<file path="src/rtl/ula_sequencer_if.sv">
// ula_sequencer_if -- operand/result bus between the issue sequencer and the
// combinational ULA.
//   alu_a, alu_b  32  registered operands (sequencer -> ULA)
//   alu_opcode     5  registered opcode   (sequencer -> ULA)
//   alu_out       32  combinational result (ULA -> sequencer)
// master = sequencer side, slave = ULA side.
interface ula_sequencer_if;
  logic [31:0] alu_a;
  logic [31:0] alu_b;
  logic [4:0]  alu_opcode;
  logic [31:0] alu_out;

  modport master (output alu_a, output alu_b, output alu_opcode, input alu_out);
  modport slave  (input alu_a, input alu_b, input alu_opcode, output alu_out);
endinterface

</file>
<file path="src/rtl/ula_sequencer.sv">
// ula_sequencer -- four-state issue/writeback sequencer in front of the ULA.
// Accepts one instruction in IDLE, reads ra/rb from a 16x32 register file,
// drives the ULA, writes alu_out back to rd and keeps the N/Z/C/V flags.
// Ports:
//   clk, reset_n             clock, synchronous active-low reset
//   instr_valid/instr_ready  instruction handshake (ready only in IDLE)
//   instr[31:15]             {opcode, rd, ra, rb}; [14:0] ignored
//   ext_we/waddr/wdata       register preload, honoured in IDLE only
//   ula                      operand/opcode out, alu_out in
//   result, flags            last written-back value, {N,Z,C,V}
//   done, err                one-cycle pulses in WB (err: illegal opcode)
//   dbg_raddr/dbg_rdata      combinational register read, r0 reads 0
module ula_sequencer (
  input  logic            clk,
  input  logic            reset_n,
  input  logic            instr_valid,
  output logic            instr_ready,
  input  logic [31:0]     instr,
  input  logic            ext_we,
  input  logic [3:0]      ext_waddr,
  input  logic [31:0]     ext_wdata,
  ula_sequencer_if.master ula,
  output logic [31:0]     result,
  output logic [3:0]      flags,
  output logic            done,
  output logic            err,
  input  logic [3:0]      dbg_raddr,
  output logic [31:0]     dbg_rdata
);

  typedef enum logic [1:0] {IDLE, READ, EXEC, WB} state_t;

  typedef struct packed {
    logic [4:0] op;
    logic [3:0] rd;
    logic [3:0] ra;
    logic [3:0] rb;
  } req_t;

  state_t      state, state_nxt;
  req_t        req, instr_req;
  logic [31:0] regs [16];
  logic [31:0] bp;
  logic        arith, c_new, v_new;
  logic        unused_bits;

  // 00010, 00111 and 01010..01111 are holes in the opcode map.
  function automatic logic illegal_op(input logic [4:0] op);
    return (op == 5'b00010) || (op == 5'b00111) ||
           (op[4:3] == 2'b01 && op[2:1] != 2'b00);
  endfunction

  assign instr_req   = req_t'(instr[31:15]);
  assign unused_bits = ^instr[14:0];
  // r0 is cleared by reset and never written, so it always reads 0.
  assign dbg_rdata   = regs[dbg_raddr];

  always_ff @(posedge clk) begin
    if (!reset_n) state <= IDLE;
    else          state <= state_nxt;
  end

  always_comb begin
    state_nxt   = state;
    instr_ready = 1'b0;
    done        = 1'b0;
    err         = 1'b0;
    case (state)
      IDLE: begin
        instr_ready = 1'b1;
        if (instr_valid) state_nxt = READ;
      end
      READ: state_nxt = EXEC;
      EXEC: state_nxt = WB;
      WB: begin
        done      = 1'b1;
        err       = illegal_op(req.op);
        state_nxt = IDLE;
      end
      default: state_nxt = IDLE;
    endcase
  end

  // Effective addend seen by the ULA adder; the carry/overflow rules below
  // only need its sign bit together with a[31] and r[31].
  always_comb begin
    bp    = '0;
    arith = 1'b0;
    case (req.op)
      5'b00000, 5'b00001: begin bp = ula.alu_b;    arith = 1'b1; end
      5'b00011:           begin bp = '0;           arith = 1'b1; end
      5'b00100, 5'b00101: begin bp = ~ula.alu_b;   arith = 1'b1; end
      5'b00110:           begin bp = 32'hFFFFFFFF; arith = 1'b1; end
      default: ;
    endcase
  end

  assign c_new = (ula.alu_a[31] & bp[31]) |
                 ((ula.alu_a[31] | bp[31]) & ~ula.alu_out[31]);
  assign v_new = (ula.alu_a[31] == bp[31]) && (ula.alu_out[31] != ula.alu_a[31]);

  always_ff @(posedge clk) begin
    if (!reset_n) begin
      req            <= '0;
      ula.alu_a      <= '0;
      ula.alu_b      <= '0;
      ula.alu_opcode <= '0;
      result         <= '0;
      flags          <= '0;
      for (int i = 0; i < 16; i++) regs[i] <= '0;
    end else begin
      case (state)
        IDLE: begin
          // Preload lands at the accept edge, so READ sees it.
          if (ext_we && ext_waddr != 4'd0) regs[ext_waddr] <= ext_wdata;
          if (instr_valid) req <= instr_req;
        end
        READ: begin
          ula.alu_a      <= regs[req.ra];
          ula.alu_b      <= regs[req.rb];
          ula.alu_opcode <= req.op;
        end
        EXEC: begin
          if (!illegal_op(req.op)) begin
            result <= ula.alu_out;
            if (req.rd != 4'd0) regs[req.rd] <= ula.alu_out;
            flags[3] <= ula.alu_out[31];
            flags[2] <= (ula.alu_out == 32'd0);
            if (arith) begin
              flags[1] <= c_new;
              flags[0] <= v_new;
            end
          end
        end
        default: ;
      endcase
    end
  end

endmodule

</file>
<file path="src/flat_wrapper.sv">
// flat-port wrapper written by rule: the top's interface ports become plain ports
module ula_sequencer_flat 
  (clk, reset_n, instr_valid, instr_ready, instr, ext_we, ext_waddr, ext_wdata, result, flags, done, err, dbg_raddr, dbg_rdata, ula_alu_a, ula_alu_b, ula_alu_opcode, ula_alu_out);
  ula_sequencer_if ula_i ();
  input  logic clk;
  input  logic reset_n;
  input  logic instr_valid;
  output logic instr_ready;
  input  logic [31:0] instr;
  input  logic ext_we;
  input  logic [3:0] ext_waddr;
  input  logic [31:0] ext_wdata;
  output logic [31:0] result;
  output logic [3:0] flags;
  output logic done;
  output logic err;
  input  logic [3:0] dbg_raddr;
  output logic [31:0] dbg_rdata;
  output wire logic [$bits(ula_i.alu_a)-1:0] ula_alu_a;
  output wire logic [$bits(ula_i.alu_b)-1:0] ula_alu_b;
  output wire logic [$bits(ula_i.alu_opcode)-1:0] ula_alu_opcode;
  input wire logic [$bits(ula_i.alu_out)-1:0] ula_alu_out;
  assign ula_alu_a = ula_i.alu_a;
  assign ula_alu_b = ula_i.alu_b;
  assign ula_alu_opcode = ula_i.alu_opcode;
  assign ula_i.alu_out = ula_alu_out;
  ula_sequencer u_core (.clk(clk), .reset_n(reset_n), .instr_valid(instr_valid), .instr_ready(instr_ready), .instr(instr), .ext_we(ext_we), .ext_waddr(ext_waddr), .ext_wdata(ext_wdata), .ula(ula_i), .result(result), .flags(flags), .done(done), .err(err), .dbg_raddr(dbg_raddr), .dbg_rdata(dbg_rdata));
endmodule
</file>
<file path="config.mk">
export PLATFORM = asap7
export DESIGN_NAME = ula_sequencer_flat
export DESIGN_NICKNAME = d
export VERILOG_FILES = /design/src/rtl/ula_sequencer_if.sv /design/src/rtl/ula_sequencer.sv /design/src/flat_wrapper.sv
export SDC_FILE = /design/constraint.sdc
export NUM_CORES = 1
export LEC_CHECK = 0
export BUFFER_PORTS_ARGS = -buffer_cell BUFx2_ASAP7_75t_R
export CAP_MARGIN = 20
export CORE_MARGIN = 0.75
export CORE_UTILIZATION = 54
export CORNER = BC
export DETAILED_ROUTE_END_ITERATION = 6
export PLACE_DENSITY = 0.81
export REMOVE_ABC_BUFFERS = 1
export SLEW_MARGIN = 20
export SYNTH_ARGS = -nofsm -noshare
export SYNTH_HDL_FRONTEND = slang
export SYNTH_SLANG_ARGS = --single-unit
export TNS_END_PERCENT = 20
</file>
<file path="constraint.sdc">
# times in ps, capacitances in fF
create_clock -name clk -period 440 [get_ports clk]
set_input_delay 22 -clock clk [delete_from_list [all_inputs] [get_ports clk]]
set_output_delay 22 -clock clk [all_outputs]
set_load 1 [all_outputs]
</file>
Word-level counts from Yosys, hierarchy flattened
Memories as Yosys holds them, arrays and structs flattened. A register that Yosys moved wholly into a read port is not among the register bits.
Index checks and enable logic that the tools add are counted.

operators by class
  add/sub/neg operators = 0
  multipliers = 0
  divide/modulo/power cells = 0
  magnitude comparators = 0
  equality and inequality tests = 14
  shifts and indexed selects = 0
  multiplexer cells = 23
  bitwise operators = 7
  reduce and logical (&&, ||, !) cells = 21

operators by type and width
  kind                                           number
  one-hot mux 32 bit (3 select lines)            1
  two-way mux 32 bit                             2
  OR reduction 32 bit                            2
  zero test 32 bit                               1
  NOT 32 bit                                     1
  == test 5 x 3 -> 1 bit, second input constant  4
  two-way mux 1 bit                              16
  == test 5 x 2 -> 1 bit, second input constant  2
  two-way mux 4 bit                              2
  one-hot mux 2 bit (4 select lines)             1
  nonzero test 4 bit                             2
  OR reduction 6 bit                             1
  == test 5 x 1 -> 1 bit, second input constant  1
  zero test 5 bit                                1
  == test 2 x 1 -> 1 bit, second input constant  2
  == test 2 bit, second input constant           2
  AND reduction 2 bit                            2
  OR reduction 2 bit                             2
  logical AND 1 bit                              3
  AND reduction 3 bit                            1
  bitwise AND 1 bit                              2
  zero test 1 bit                                2
  zero test 2 bit                                1
  logical OR 1 bit                               2
  other kinds (7)                                9

storage, ports and cells
  register bits = 60
  latch bits = 0
  bits in writable memories = 512
  ROM bits = 0
  input port bits = 108
  output and inout port bits = 140
  memories = 1

memory list
  memory       depth  width  rd ports  clocked after Yosys merged registers in  write ports  line                 source
  u_core.regs  16     32     3         2                                        16           ula_sequencer.sv:42  logic [31:0] regs [16];

Longest topological paths before layout
Gate-level depths: netlist of run 1.

  depth after elaboration = 9
  mapped depth = 11
  mapped depth without buffers = 6

Least setup slack after synthesis of run 1
Ideal clock, no wire load.

  path type = register to register
  start point = register u_core.req[12] (netlist bit)
  end point = memory u_core.regs[4][21]
  arrival = 236.4 ps
  data required time = 425.0 ps
  setup slack = 188.6 ps
  cell stages (with the launch flop) = 10
  path buffers = 3
  period minus slack after synthesis = 251.4 ps
  path through = DFFHQNx1 XOR2x1 NOR3x1 BUFx6f OR4x2 NAND2x2 BUFx4f BUFx3 AND3x1 AO21x2

RTL lines
  item                    line                  source
  start, declared         ula_sequencer.sv:41   req_t req, instr_req;
  start signal, assigned  ula_sequencer.sv:116  if (instr_valid) req <= instr_req;
  end, declared           ula_sequencer.sv:42

==> results of run 1 <==
[synthesized netlist by cell type, types with 31 or more instances]
| cell | n | share of area [%] |
|---|---|---|
| AO21x1_ASAP7_75t_R | 578 | 8.8 |
| BUFx2_ASAP7_75t_R | 465 | 5.9 |
| AO21x2_ASAP7_75t_R | 51 | 0.91 |
| OR3x1_ASAP7_75t_R | 104 | 1.6 |
| AND3x1_ASAP7_75t_R | 458 | 7.0 |
| AND4x1_ASAP7_75t_R | 39 | 0.70 |
| AO32x1_ASAP7_75t_R | 31 | 0.63 |
| INVx1_ASAP7_75t_R | 576 | 4.4 |
| NAND2x1_ASAP7_75t_R | 707 | 11 |
| NOR2x1_ASAP7_75t_R | 35 | 0.54 |
| AND2x2_ASAP7_75t_R | 137 | 2.1 |
| OA21x2_ASAP7_75t_R | 34 | 0.61 |
| BUFx3_ASAP7_75t_R | 62 | 0.95 |
| OA33x2_ASAP7_75t_R | 128 | 3.3 |
| DFFHQNx1_ASAP7_75t_R | 603 | 31 |
| OA211x2_ASAP7_75t_R | 887 | 18 |
| OAI21x1_ASAP7_75t_R | 33 | 0.67 |
[final cells by class]
cell class | instances | area (um2) | share of cell area (%)
Multi-Input combinational cell | 3280 | 327 | 55.1
Clock inverter | 10 | 1.68 | 0.282
Clock buffer | 51 | 13.2 | 2.22
Sequential cell | 603 | 176 | 29.6
Inverter | 578 | 25.4 | 4.28
Timing Repair Buffer | 517 | 41.9 | 7.06
Tap cell | 301 | 8.78 | 1.48
[worst reg2reg max path, delay by kind of cell, from the launching register on]
family           cells  stage delay, ps
AND/OR/NAND/NOR      1              98
flip-flops           1              56
AO/OA/AOI/OAI        5             230
[cell usage in the layout (no fill, tap or decap), types with 7 or more instances in the layout]
master	count
OAI21x1_ASAP7_75t_R	33
DFFHQNx1_ASAP7_75t_R	599
BUFx16f_ASAP7_75t_R	34
BUFx6f_ASAP7_75t_R	33
OA21x2_ASAP7_75t_R	34
BUFx8_ASAP7_75t_R	7
AND3x1_ASAP7_75t_R	458
BUFx2_ASAP7_75t_R	415
OA33x2_ASAP7_75t_R	128
BUFx3_ASAP7_75t_R	70
NOR2x1_ASAP7_75t_R	35
AO32x1_ASAP7_75t_R	31
AND2x2_ASAP7_75t_R	137
OA211x2_ASAP7_75t_R	887
NAND2x2_ASAP7_75t_R	8
AO21x2_ASAP7_75t_R	51
OR3x1_ASAP7_75t_R	103
OR4x1_ASAP7_75t_R	15
NAND2x1_ASAP7_75t_R	705
AND4x1_ASAP7_75t_R	39
INVx1_ASAP7_75t_R	571
AO21x1_ASAP7_75t_R	578
[worst paths after layout]
kind	startpoint	end	slack, ps	cells after the start
setup / recovery	u_core.req[13]	u_core.regs[13][4]	43	6
hold / removal	ula_alu_out[1]	u_core.result[1]	5	5
setup reg to reg	u_core.req[13]	u_core.regs[13][4]	43	6
hold reg to reg	u_core.flags[2]	u_core.flags[2]	47	2
[registers in the layout (all words and copies together), names as in the netlist]
name / count
u_core.ula.alu_opcode: 5
u_core.regs: 480
u_core.state: 2
u_core.ula.alu_b: 32
u_core.result: 31
u_core.flags: 4
u_core.req: 17
u_core.ula.alu_a: 32
[report_power, final]
part | leakage (nW) | internal, mW | switching (mW) | total, mW
Clock | 13.8 | 0.849 | 0.805 | 1.65
Combinational | 304 | 0.611 | 0.740 | 1.35
Sequential | 99.4 | 2.16 | 0.0519 | 2.22
[cells by family after synthesis]
family / count (synthesis)
compound gates: 1766
xor+xnor: 1
buf+inv: 1132
flops: 603
simple gates: 1513
[metal layers]
metal	vias to the layer above	part of all wire (%)	global-route usage, %
M1	17749	-	-
M2	26925	28	40.8
M3	6391	46	36.2
M4	816	22	8.34
M5	62	3.9	4.08
M6	8	0.46	0.301
M7	-	0.048	0.0816
[what timing repair did]
item / 4_1_cts / 5_1_grt
hold buffers: 180 / 0
endpoints found under the hold margin: 159 / 0
resized for setup: 0 / 0
==> run summary, run 1 <==
Post-Synthesis Cells -> 5015
routed wl M4 -> 4.06 mm
total length of routed M3 wires -> 8.57 mm
transition time of the tightest slew-check pin -> 254 ps
category of the worst setup path capture point -> flip-flop
type of the worst setup path -> reg2reg
XOR/XNOR share of the synthesized area -> 0.0306%
global-route wire length before repair -> 26.0 mm
total power density per cell area -> 8790 nW/um2
Ant. Diodes -> 0
worst ir drop on vdd -> 5.53 mV
floorplan die height -> 34.0 um
average cell area after synthesis -> 0.114 um2
instance count after placement with tap cells included -> 5092
outcome -> complete, no violations
startpoint type of the worst setup path -> flip-flop
number of design rule violations left after detail routing -> 0
largest driver fanout on the critical path -> 32
pre-CTS setup slack -> 66.1 ps
final std cells w/o fill -> 5340
total design power -> 5.22 mW
total count of hold-check failures in the final report -> 0
overall track demand over capacity in global routing -> 18.3%
Bufs and invs on worst path -> 0
average wire per standard cell -> 3.49 um
setup repair after global routing missed its margin -> false
H-tree levels -> 2
Synth-to-Final Area Change -> 3.99%
number of optimization iterations in the first detailed-route pass -> 6
Die Width -> 34.0 um
Sink Count -> 603
Starting Density -> 54.3%
fraction of the mapped netlist area in compound gates -> 33.8%
clock-pin transition on the worst setup and hold timing paths -> 15 ps
crit path max-delay cell type -> NOR2x2_ASAP7_75t_R
post-synthesis simple-gate area fraction -> 23.4%
overall die area -> 1160 um2
count of port buffers added during placement -> 232
crit share post-route -> 90.3%
final std cell area, no fill -> 594 um2
clock latency on the worst-skew pair -> 78 ps
Worst slew margin -> 20.6%
HPWL reported at the end of detailed placement -> 10.3 mm
ordered cell list for the critical path -> AOI21x1, AOI211x1, AO31x2, AO22x2, NOR2x2, AO21x2
combinational family with the most area after synthesis -> compound AO/OA/AOI/OAI gates
Post CTS Setup Buffer Count -> 0
Final Slew Violations -> 0
ratio of routed vias to standard cells -> 9.73
most frequently used flop master after synthesis -> DFFHQNx1_ASAP7_75t_R
Placeable Area -> 1050 um2
via count of the first global-routing pass -> 43237
count of fill cells added during filler insertion -> 5263
routed vias -> 51951
Starting DRT DRC Count -> 1914
number of unique standard cell types used by synthesis -> 41
setup slack after layout -> 42.6 ps
FMAX -> 2.52 GHz
largest net degree at the start of global routing -> 116
Max stage delay on crit path -> 83 ps
Routed Wire Length -> 18.6 mm
sequential fraction of the synthesis area -> 30.8%
CTS Root Buffer Type -> BUFx8_ASAP7_75t_R
TritonCTS clock tree -> done
M2 layer wirelength in the final routing -> 5.18 mm
total negative slack -> 0 ps
post-synthesis instance area -> 571 um2
family with the most delay on the worst path -> compound AO/OA/AOI/OAI gates
adder-cell share of the synthesized area -> 0%
WHS -> 5.29 ps
Max Root-Sink Buffers -> 3
Final ANT Viol Nets -> 0
synthesized flop and latch total -> 603
Yosys warning count -> 1
Final #Nets -> 5122
weighted congestion reported at the end of routability-driven placement -> 0.604
final setup violating endpoints -> 0
final core occ -> 56.4%
minimum clock period -> 397 ps
Leak -> 417 nW
Critical Path AT -> 460 ps
global-route congestion overflow total -> 0
area after detailed placement -> 565 um2
count of maximum capacitance violations -> 0
Inserted Clock Buffers -> 34
FFs w/ async S/R, synth -> 0%
number of cell rows -> 120
path category of the worst min-delay check -> in2reg
fraction of final layout cells sized beyond drive strength 1 -> 36.9%
Worst Clk Skew -> 10.0 ps
I/O pin count -> 248
data required time at the worst endpoint -> 502 ps
Power figures use the tool's default switching activity.
==> run 2, diff against run 1 <==
Clock period 440 ps to 380 ps, I/O delays scaled along.
==> run summary, run 2 (synthesis gave the netlist of run 1 again) <==
HPWL reported at the end of detailed placement -> 11.0 mm (+6.8%)
Synth-to-Final Area Change -> 6.08%
Final ANT Viol Nets -> 0 (unchanged)
Inserted Clock Buffers -> 31 (-8.8%)
floorplan die height -> 34.0 um (unchanged)
flip-flop count of the largest register after layout -> 480 (unchanged)
global-route congestion overflow total -> 0 (unchanged)
commonest non-fill, non-tap cell in the layout -> OA211x2_ASAP7_75t_R
Critical Path AT -> 449 ps (-11 ps)
overall die area -> 1160 um2 (unchanged)
Max Root-Sink Buffers -> 3 (unchanged)
TritonCTS clock tree -> done
Routed Wire Length -> 19.1 mm (+2.6%)
count of port buffers added during placement -> 232 (unchanged)
transition time of the tightest slew-check pin -> 293 ps (+38.9 ps)
average wire per standard cell -> 3.49 um (-0.12%)
Starting DRT DRC Count -> 2065 (+7.9%)
via count of the first global-routing pass -> 44359 (+2.6%)
outcome -> complete, no violations
count of fill cells added during filler insertion -> 5285 (+0.42%)
global-route wire length before repair -> 26.7 mm (+2.7%)
Worst slew margin -> 8.41% (-12 points)
I/O pin count -> 248 (unchanged)
Ant. Diodes -> 0 (unchanged)
weighted congestion reported at the end of routability-driven placement -> 0.620 (+2.7%)
startpoint type of the worst setup path -> flip-flop
path category of the worst min-delay check -> in2reg
total count of hold-check failures in the final report -> 0 (unchanged)
register name with the most flops -> u_core.regs
Starting Density -> 54.3% (unchanged)
clock-pin transition on the worst setup and hold timing paths -> 21 ps (+6 ps)
number of optimization iterations in the first detailed-route pass -> 5 (-1)
minimum clock period -> 373 ps (-24.2 ps)
data required time at the worst endpoint -> 456 ps (-47 ps)
worst ir drop on vdd -> 6.70 mV (+21%)
clock latency on the worst-skew pair -> 86 ps (+9 ps)
total power density per cell area -> 10100 nW/um2 (+15%)
Sink Count -> 603 (unchanged)
largest registers -> u_core.regs: 480 flops, u_core.ula.alu_a: 32 flops, u_core.ula.alu_b: 32 flops
pre-CTS setup slack -> 41.3 ps (-24.8 ps)
Placeable Area -> 1050 um2 (unchanged)
fraction of final layout cells sized beyond drive strength 1 -> 38.7% (+1.8 points)
routed vias -> 52796 (+1.6%)
count of maximum capacitance violations -> 0 (unchanged)
number of design rule violations left after detail routing -> 0 (unchanged)
Final Slew Violations -> 0 (unchanged)
largest driver fanout on the critical path -> 37 (+16%)
Worst Clk Skew -> 12.1 ps (+2.06 ps)
H-tree levels -> 1 (-1)
overall track demand over capacity in global routing -> 18.8% (+0.48 points)
CTS Root Buffer Type -> BUFx8_ASAP7_75t_R
crit share post-route -> 98.2% (+7.9 points)
Leak -> 430 nW (+3.1%)
type of the worst setup path -> reg2reg
WHS -> 4.85 ps (-0.437 ps)
final setup violating endpoints -> 0 (unchanged)
category of the worst setup path capture point -> flip-flop
setup slack after layout -> 6.85 ps (-35.8 ps)
total negative slack -> 0 ps (unchanged)
setup repair after global routing missed its margin -> false
Die Width -> 34.0 um (unchanged)
most frequent cells in the layout -> OA211x2_ASAP7_75t_R (887), NAND2x1_ASAP7_75t_R (705), DFFHQNx1_ASAP7_75t_R (599), AO21x1_ASAP7_75t_R (578), INVx1_ASAP7_75t_R (571)
ratio of routed vias to standard cells -> 9.63 (-1.0%)
Final #Nets -> 5266 (+2.8%)
number of cell rows -> 120 (unchanged)
largest net degree at the start of global routing -> 127 (+9.5%)
FMAX -> 2.68 GHz (+6.5%)
-- run 2: timing repair --
item	CTS	global route
gates resized for setup	0	0
hold buffers	274	1
endpoints found under the hold margin	424	1
setup buffers	0	0
-- run 2: path summary, 6_finish.rpt --
| check | start | to | slack [ps] | depth (start not counted) |
|---|---|---|---|---|
| hold reg to reg | u_core.flags[1] | u_core.flags[1] | 48 | 2 |
| setup / recovery | u_core.req[12] | u_core.regs[8][18] | 7 | 8 |
| setup reg to reg | u_core.req[12] | u_core.regs[8][18] | 7 | 8 |
| hold / removal | ext_wdata[18] | u_core.regs[10][18] | 5 | 6 |
-- run 2: per-stage QoR --
step                      cell area [um2]  cells  power, mW  util, %
after global routing                  606   5484       6.17     57.5
after detailed placement              571   5150       4.11     54.3
after floorplan                       528   4461       4.56        -
final                                 606   5484       6.10     57.5
after CTS                             606   5482       6.02     57.5
after global placement                571   5150       4.10     54.3
-- run 2: area by class of cell --
cell class | instances | area (um2) | share of cell area (%)
Multi-Input combinational cell | 3280 | 327 | 54.0
Tap cell | 301 | 8.78 | 1.45
Clock buffer | 52 | 13.7 | 2.26
Timing Repair Buffer | 664 | 54.4 | 8.98
Inverter | 578 | 25.4 | 4.19
Clock inverter | 6 | 0.612 | 0.101
Sequential cell | 603 | 176 | 29.0
-- run 2: critical path, stage by stage, from the launching register on --
cell and delay (ps):
DFFHQNx1_ASAP7_75t_R 52, XOR2x1_ASAP7_75t_R 28, NOR3x1_ASAP7_75t_R 37, OR4x2_ASAP7_75t_R 50, NAND2x2_ASAP7_75t_R 18, BUFx3_ASAP7_75t_R 31, NAND2x2_ASAP7_75t_R 41, BUFx6f_ASAP7_75t_R 32
AO21x1_ASAP7_75t_R 20
-- run 2: metal layers --
metal  up-vias  wire length (um)  global-route usage, %
M1       18037                 -                      -
M2       27203              5220                   41.6
M3        6593              8770                   37.2
M4         900              4290                   8.82
M5          63               764                   4.18
M6           0                73                  0.118
M7           -                 0                      0
-- run 2: power breakdown --
group	internal (mW)	switching, mW	leakage, nW
clock	1.04	0.909	14.0
sequential	2.50	0.0595	99.4
combinational	0.728	0.866	317
total	4.26	1.83	430
==> run 3, diff against run 2 <==
Clock period 380 ps to 425 ps, I/O delays scaled along.
==> run summary, run 3 (synthesis gave the netlist of run 1 again) <==
I/O pin count -> 248 (unchanged)
total count of hold-check failures in the final report -> 1 (+1)
Post CTS Setup Buffer Count -> 0 (unchanged)
floorplan die height -> 34.0 um (unchanged)
final std cells w/o fill -> 5341 (-2.6%)
flop-to-flop setup slack -> 58 ps (+51 ps)
crit path max-delay cell type -> NOR2x2_ASAP7_75t_R
fraction of final layout cells sized beyond drive strength 1 -> 36.9% (-1.7 points)
Routed Wire Length -> 18.4 mm (-3.5%)
Sink Count -> 603 (unchanged)
Max Root-Sink Buffers -> 3 (unchanged)
pre-CTS setup slack -> 72.3 ps (+31.1 ps)
category of the worst setup path capture point -> flip-flop
number of design rule violations left after detail routing -> 0 (unchanged)
count of maximum capacitance violations -> 0 (unchanged)
Final #Nets -> 5122 (-2.7%)
largest net degree at the start of global routing -> 152 (+20%)
final setup violating endpoints -> 0 (unchanged)
crit share post-route -> 86.3% (-12 points)
number of optimization iterations in the first detailed-route pass -> 5 (unchanged)
setup slack after layout -> 58.0 ps (+51.2 ps)
ratio of routed vias to standard cells -> 9.75 (+1.2%)
Final Slew Violations -> 0 (unchanged)
Final ANT Viol Nets -> 0 (unchanged)
worst ir drop on vdd -> 6.26 mV (-6.4%)
TritonCTS clock tree -> done
commonest non-fill, non-tap cell in the layout -> OA211x2_ASAP7_75t_R
Placeable Area -> 1050 um2 (unchanged)
FMAX -> 2.73 GHz (+1.7%)
reg-to-reg critical path startpoint -> u_core.req[12]
ordered cell list for the critical path -> XOR2x1, NOR3x1, OR4x2, AO22x2, NOR2x2, AO21x2
Inserted Clock Buffers -> 34 (+9.7%)
global-route congestion overflow total -> 0 (unchanged)
WHS -> -0.661 ps (-5.51 ps)
total negative slack -> 0 ps (unchanged)
average wire per standard cell -> 3.45 um (-0.94%)
startpoint type of the worst setup path -> flip-flop
Leak -> 420 nW (-2.4%)
clock-pin transition on the worst setup and hold timing paths -> 15 ps (-6 ps)
Die Width -> 34.0 um (unchanged)
Worst Clk Skew -> 8.42 ps (-3.66 ps)
Max stage delay on crit path -> 85 ps (+33 ps)
largest registers -> u_core.regs: 480 flops, u_core.ula.alu_a: 32 flops, u_core.ula.alu_b: 32 flops
Bufs and invs on worst path -> 0 (-2)
path category of the worst min-delay check -> in2reg
endpoint of the lowest-slack register-to-register path -> u_core.regs[13][19]
total power density per cell area -> 9280 nW/um2 (-7.8%)
count of port buffers added during placement -> 232 (unchanged)
Starting DRT DRC Count -> 1949 (-5.6%)
type of the worst setup path -> reg2reg
via count of the first global-routing pass -> 43496 (-1.9%)
total design power -> 5.53 mW (-9.3%)
hold path startpoint -> ula_alu_out[2]
transition time of the tightest slew-check pin -> 251 ps (-42.2 ps)
global-route wire length before repair -> 26.0 mm (-2.8%)
register name with the most flops -> u_core.regs
number of cell rows -> 120 (unchanged)
H-tree levels -> 2 (+1)
Critical Path AT -> 428 ps (-20 ps)
depth of the worst register-to-register path -> 6 (-2)
Worst slew margin -> 21.6% (+13 points)
instance count after placement with tap cells included -> 5112 (-0.74%)
data required time at the worst endpoint -> 486 ps (+31 ps)
weighted congestion reported at the end of routability-driven placement -> 0.607 (-2.2%)
outcome -> finished with violations
HPWL reported at the end of detailed placement -> 10.4 mm (-5.8%)
Ant. Diodes -> 0 (unchanged)
overall die area -> 1160 um2 (unchanged)
largest driver fanout on the critical path -> 32 (-14%)
CTS Root Buffer Type -> BUFx8_ASAP7_75t_R
most frequent cells in the layout -> OA211x2_ASAP7_75t_R (887), NAND2x1_ASAP7_75t_R (705), DFFHQNx1_ASAP7_75t_R (599), AO21x1_ASAP7_75t_R (578), INVx1_ASAP7_75t_R (571)
Synth-to-Final Area Change -> 4.30%
hold buffer count at cts -> 165 (-40%)
routed vias -> 52055 (-1.4%)
Worst Hold Depth -> 4 (-2)
clock latency on the worst-skew pair -> 76 ps (-11 ps)
family with the most delay on the worst path -> simple AND/OR/NAND/NOR gates
flip-flop count of the largest register after layout -> 480 (unchanged)
end point of the most critical hold path -> u_core.result[2]
setup repair after global routing missed its margin -> false
minimum clock period -> 367 ps (-6.19 ps)
violated checks -> negative hold slack
overall track demand over capacity in global routing -> 18.2% (-0.59 points)
Starting Density -> 54.3% (unchanged)
post_cts resized -> 0 (unchanged)
-- run 3: cell count changes in the layout (fill, tap and decap cells not counted), sizes merged --
cell / delta
INV: +1
BUF: -147
CKINVDC: +3
-- run 3: worst max-delay path by stage --
| stage | start | to | slack (ps) | cells after the start |
|---|---|---|---|---|
| 6_report | u_core.req[12] | u_core.regs[13][19] | 58 | 6 |
| 5_1_grt | u_core.req[13] | u_core.regs[8][23] | 52 | 7 |
| 4_1_cts | u_core.state[0] | u_core.regs[8][23] | 72 | 7 |
| 3_5_place_dp | u_core.state[0] | u_core.regs[8][26] | 72 | 7 |
| 3_3_place_gp | u_core.req[12] | u_core.regs[13][25] | 75 | 6 |
| 2_1_floorplan | u_core.req[5] | u_core.ula.alu_a[30] | -1142 | 5 |
-- run 3: layout make-up --
cell class / instances / area, um2
clock buffers: 52 / 14.8
clock inverters: 10 / 1.59
fillers: 5366 / 457
inverters: 578 / 25.4
multi-input cells: 3280 / 327
flip-flops and latches: 603 / 176
well taps: 301 / 8.78
repair buffers: 517 / 42.2
-- run 3: power breakdown --
part	internal, mW	switching (mW)
combinational	0.628	0.754
clock	1.00	0.845
sequential	2.24	0.0598
-- run 3: worst min-delay path: stages --
cell and delay, ps:
BUFx2_ASAP7_75t_R 11, BUFx2_ASAP7_75t_R 16, BUFx2_ASAP7_75t_R 16, OA211x2_ASAP7_75t_R 21
-- run 3: routing by layer --
| metal | up-vias | GRT usage (%) | routed length (um) |
|---|---|---|---|
| M1 | 17749 | - | - |
| M2 | 27049 | 41.0 | 5180 |
| M3 | 6398 | 36.4 | 8540 |
| M4 | 814 | 7.64 | 3990 |
| M5 | 43 | 3.79 | 689 |
| M6 | 2 | 0.0484 | 39 |
| M7 | - | 0 | 1 |
-- run 3: through the flow --
step	utilization [%]	cell area (um2)
finish	56.6	596
global route	56.6	596
CTS	56.5	595
detailed placement	53.8	567
global placement	53.8	566
floorplan	-	528
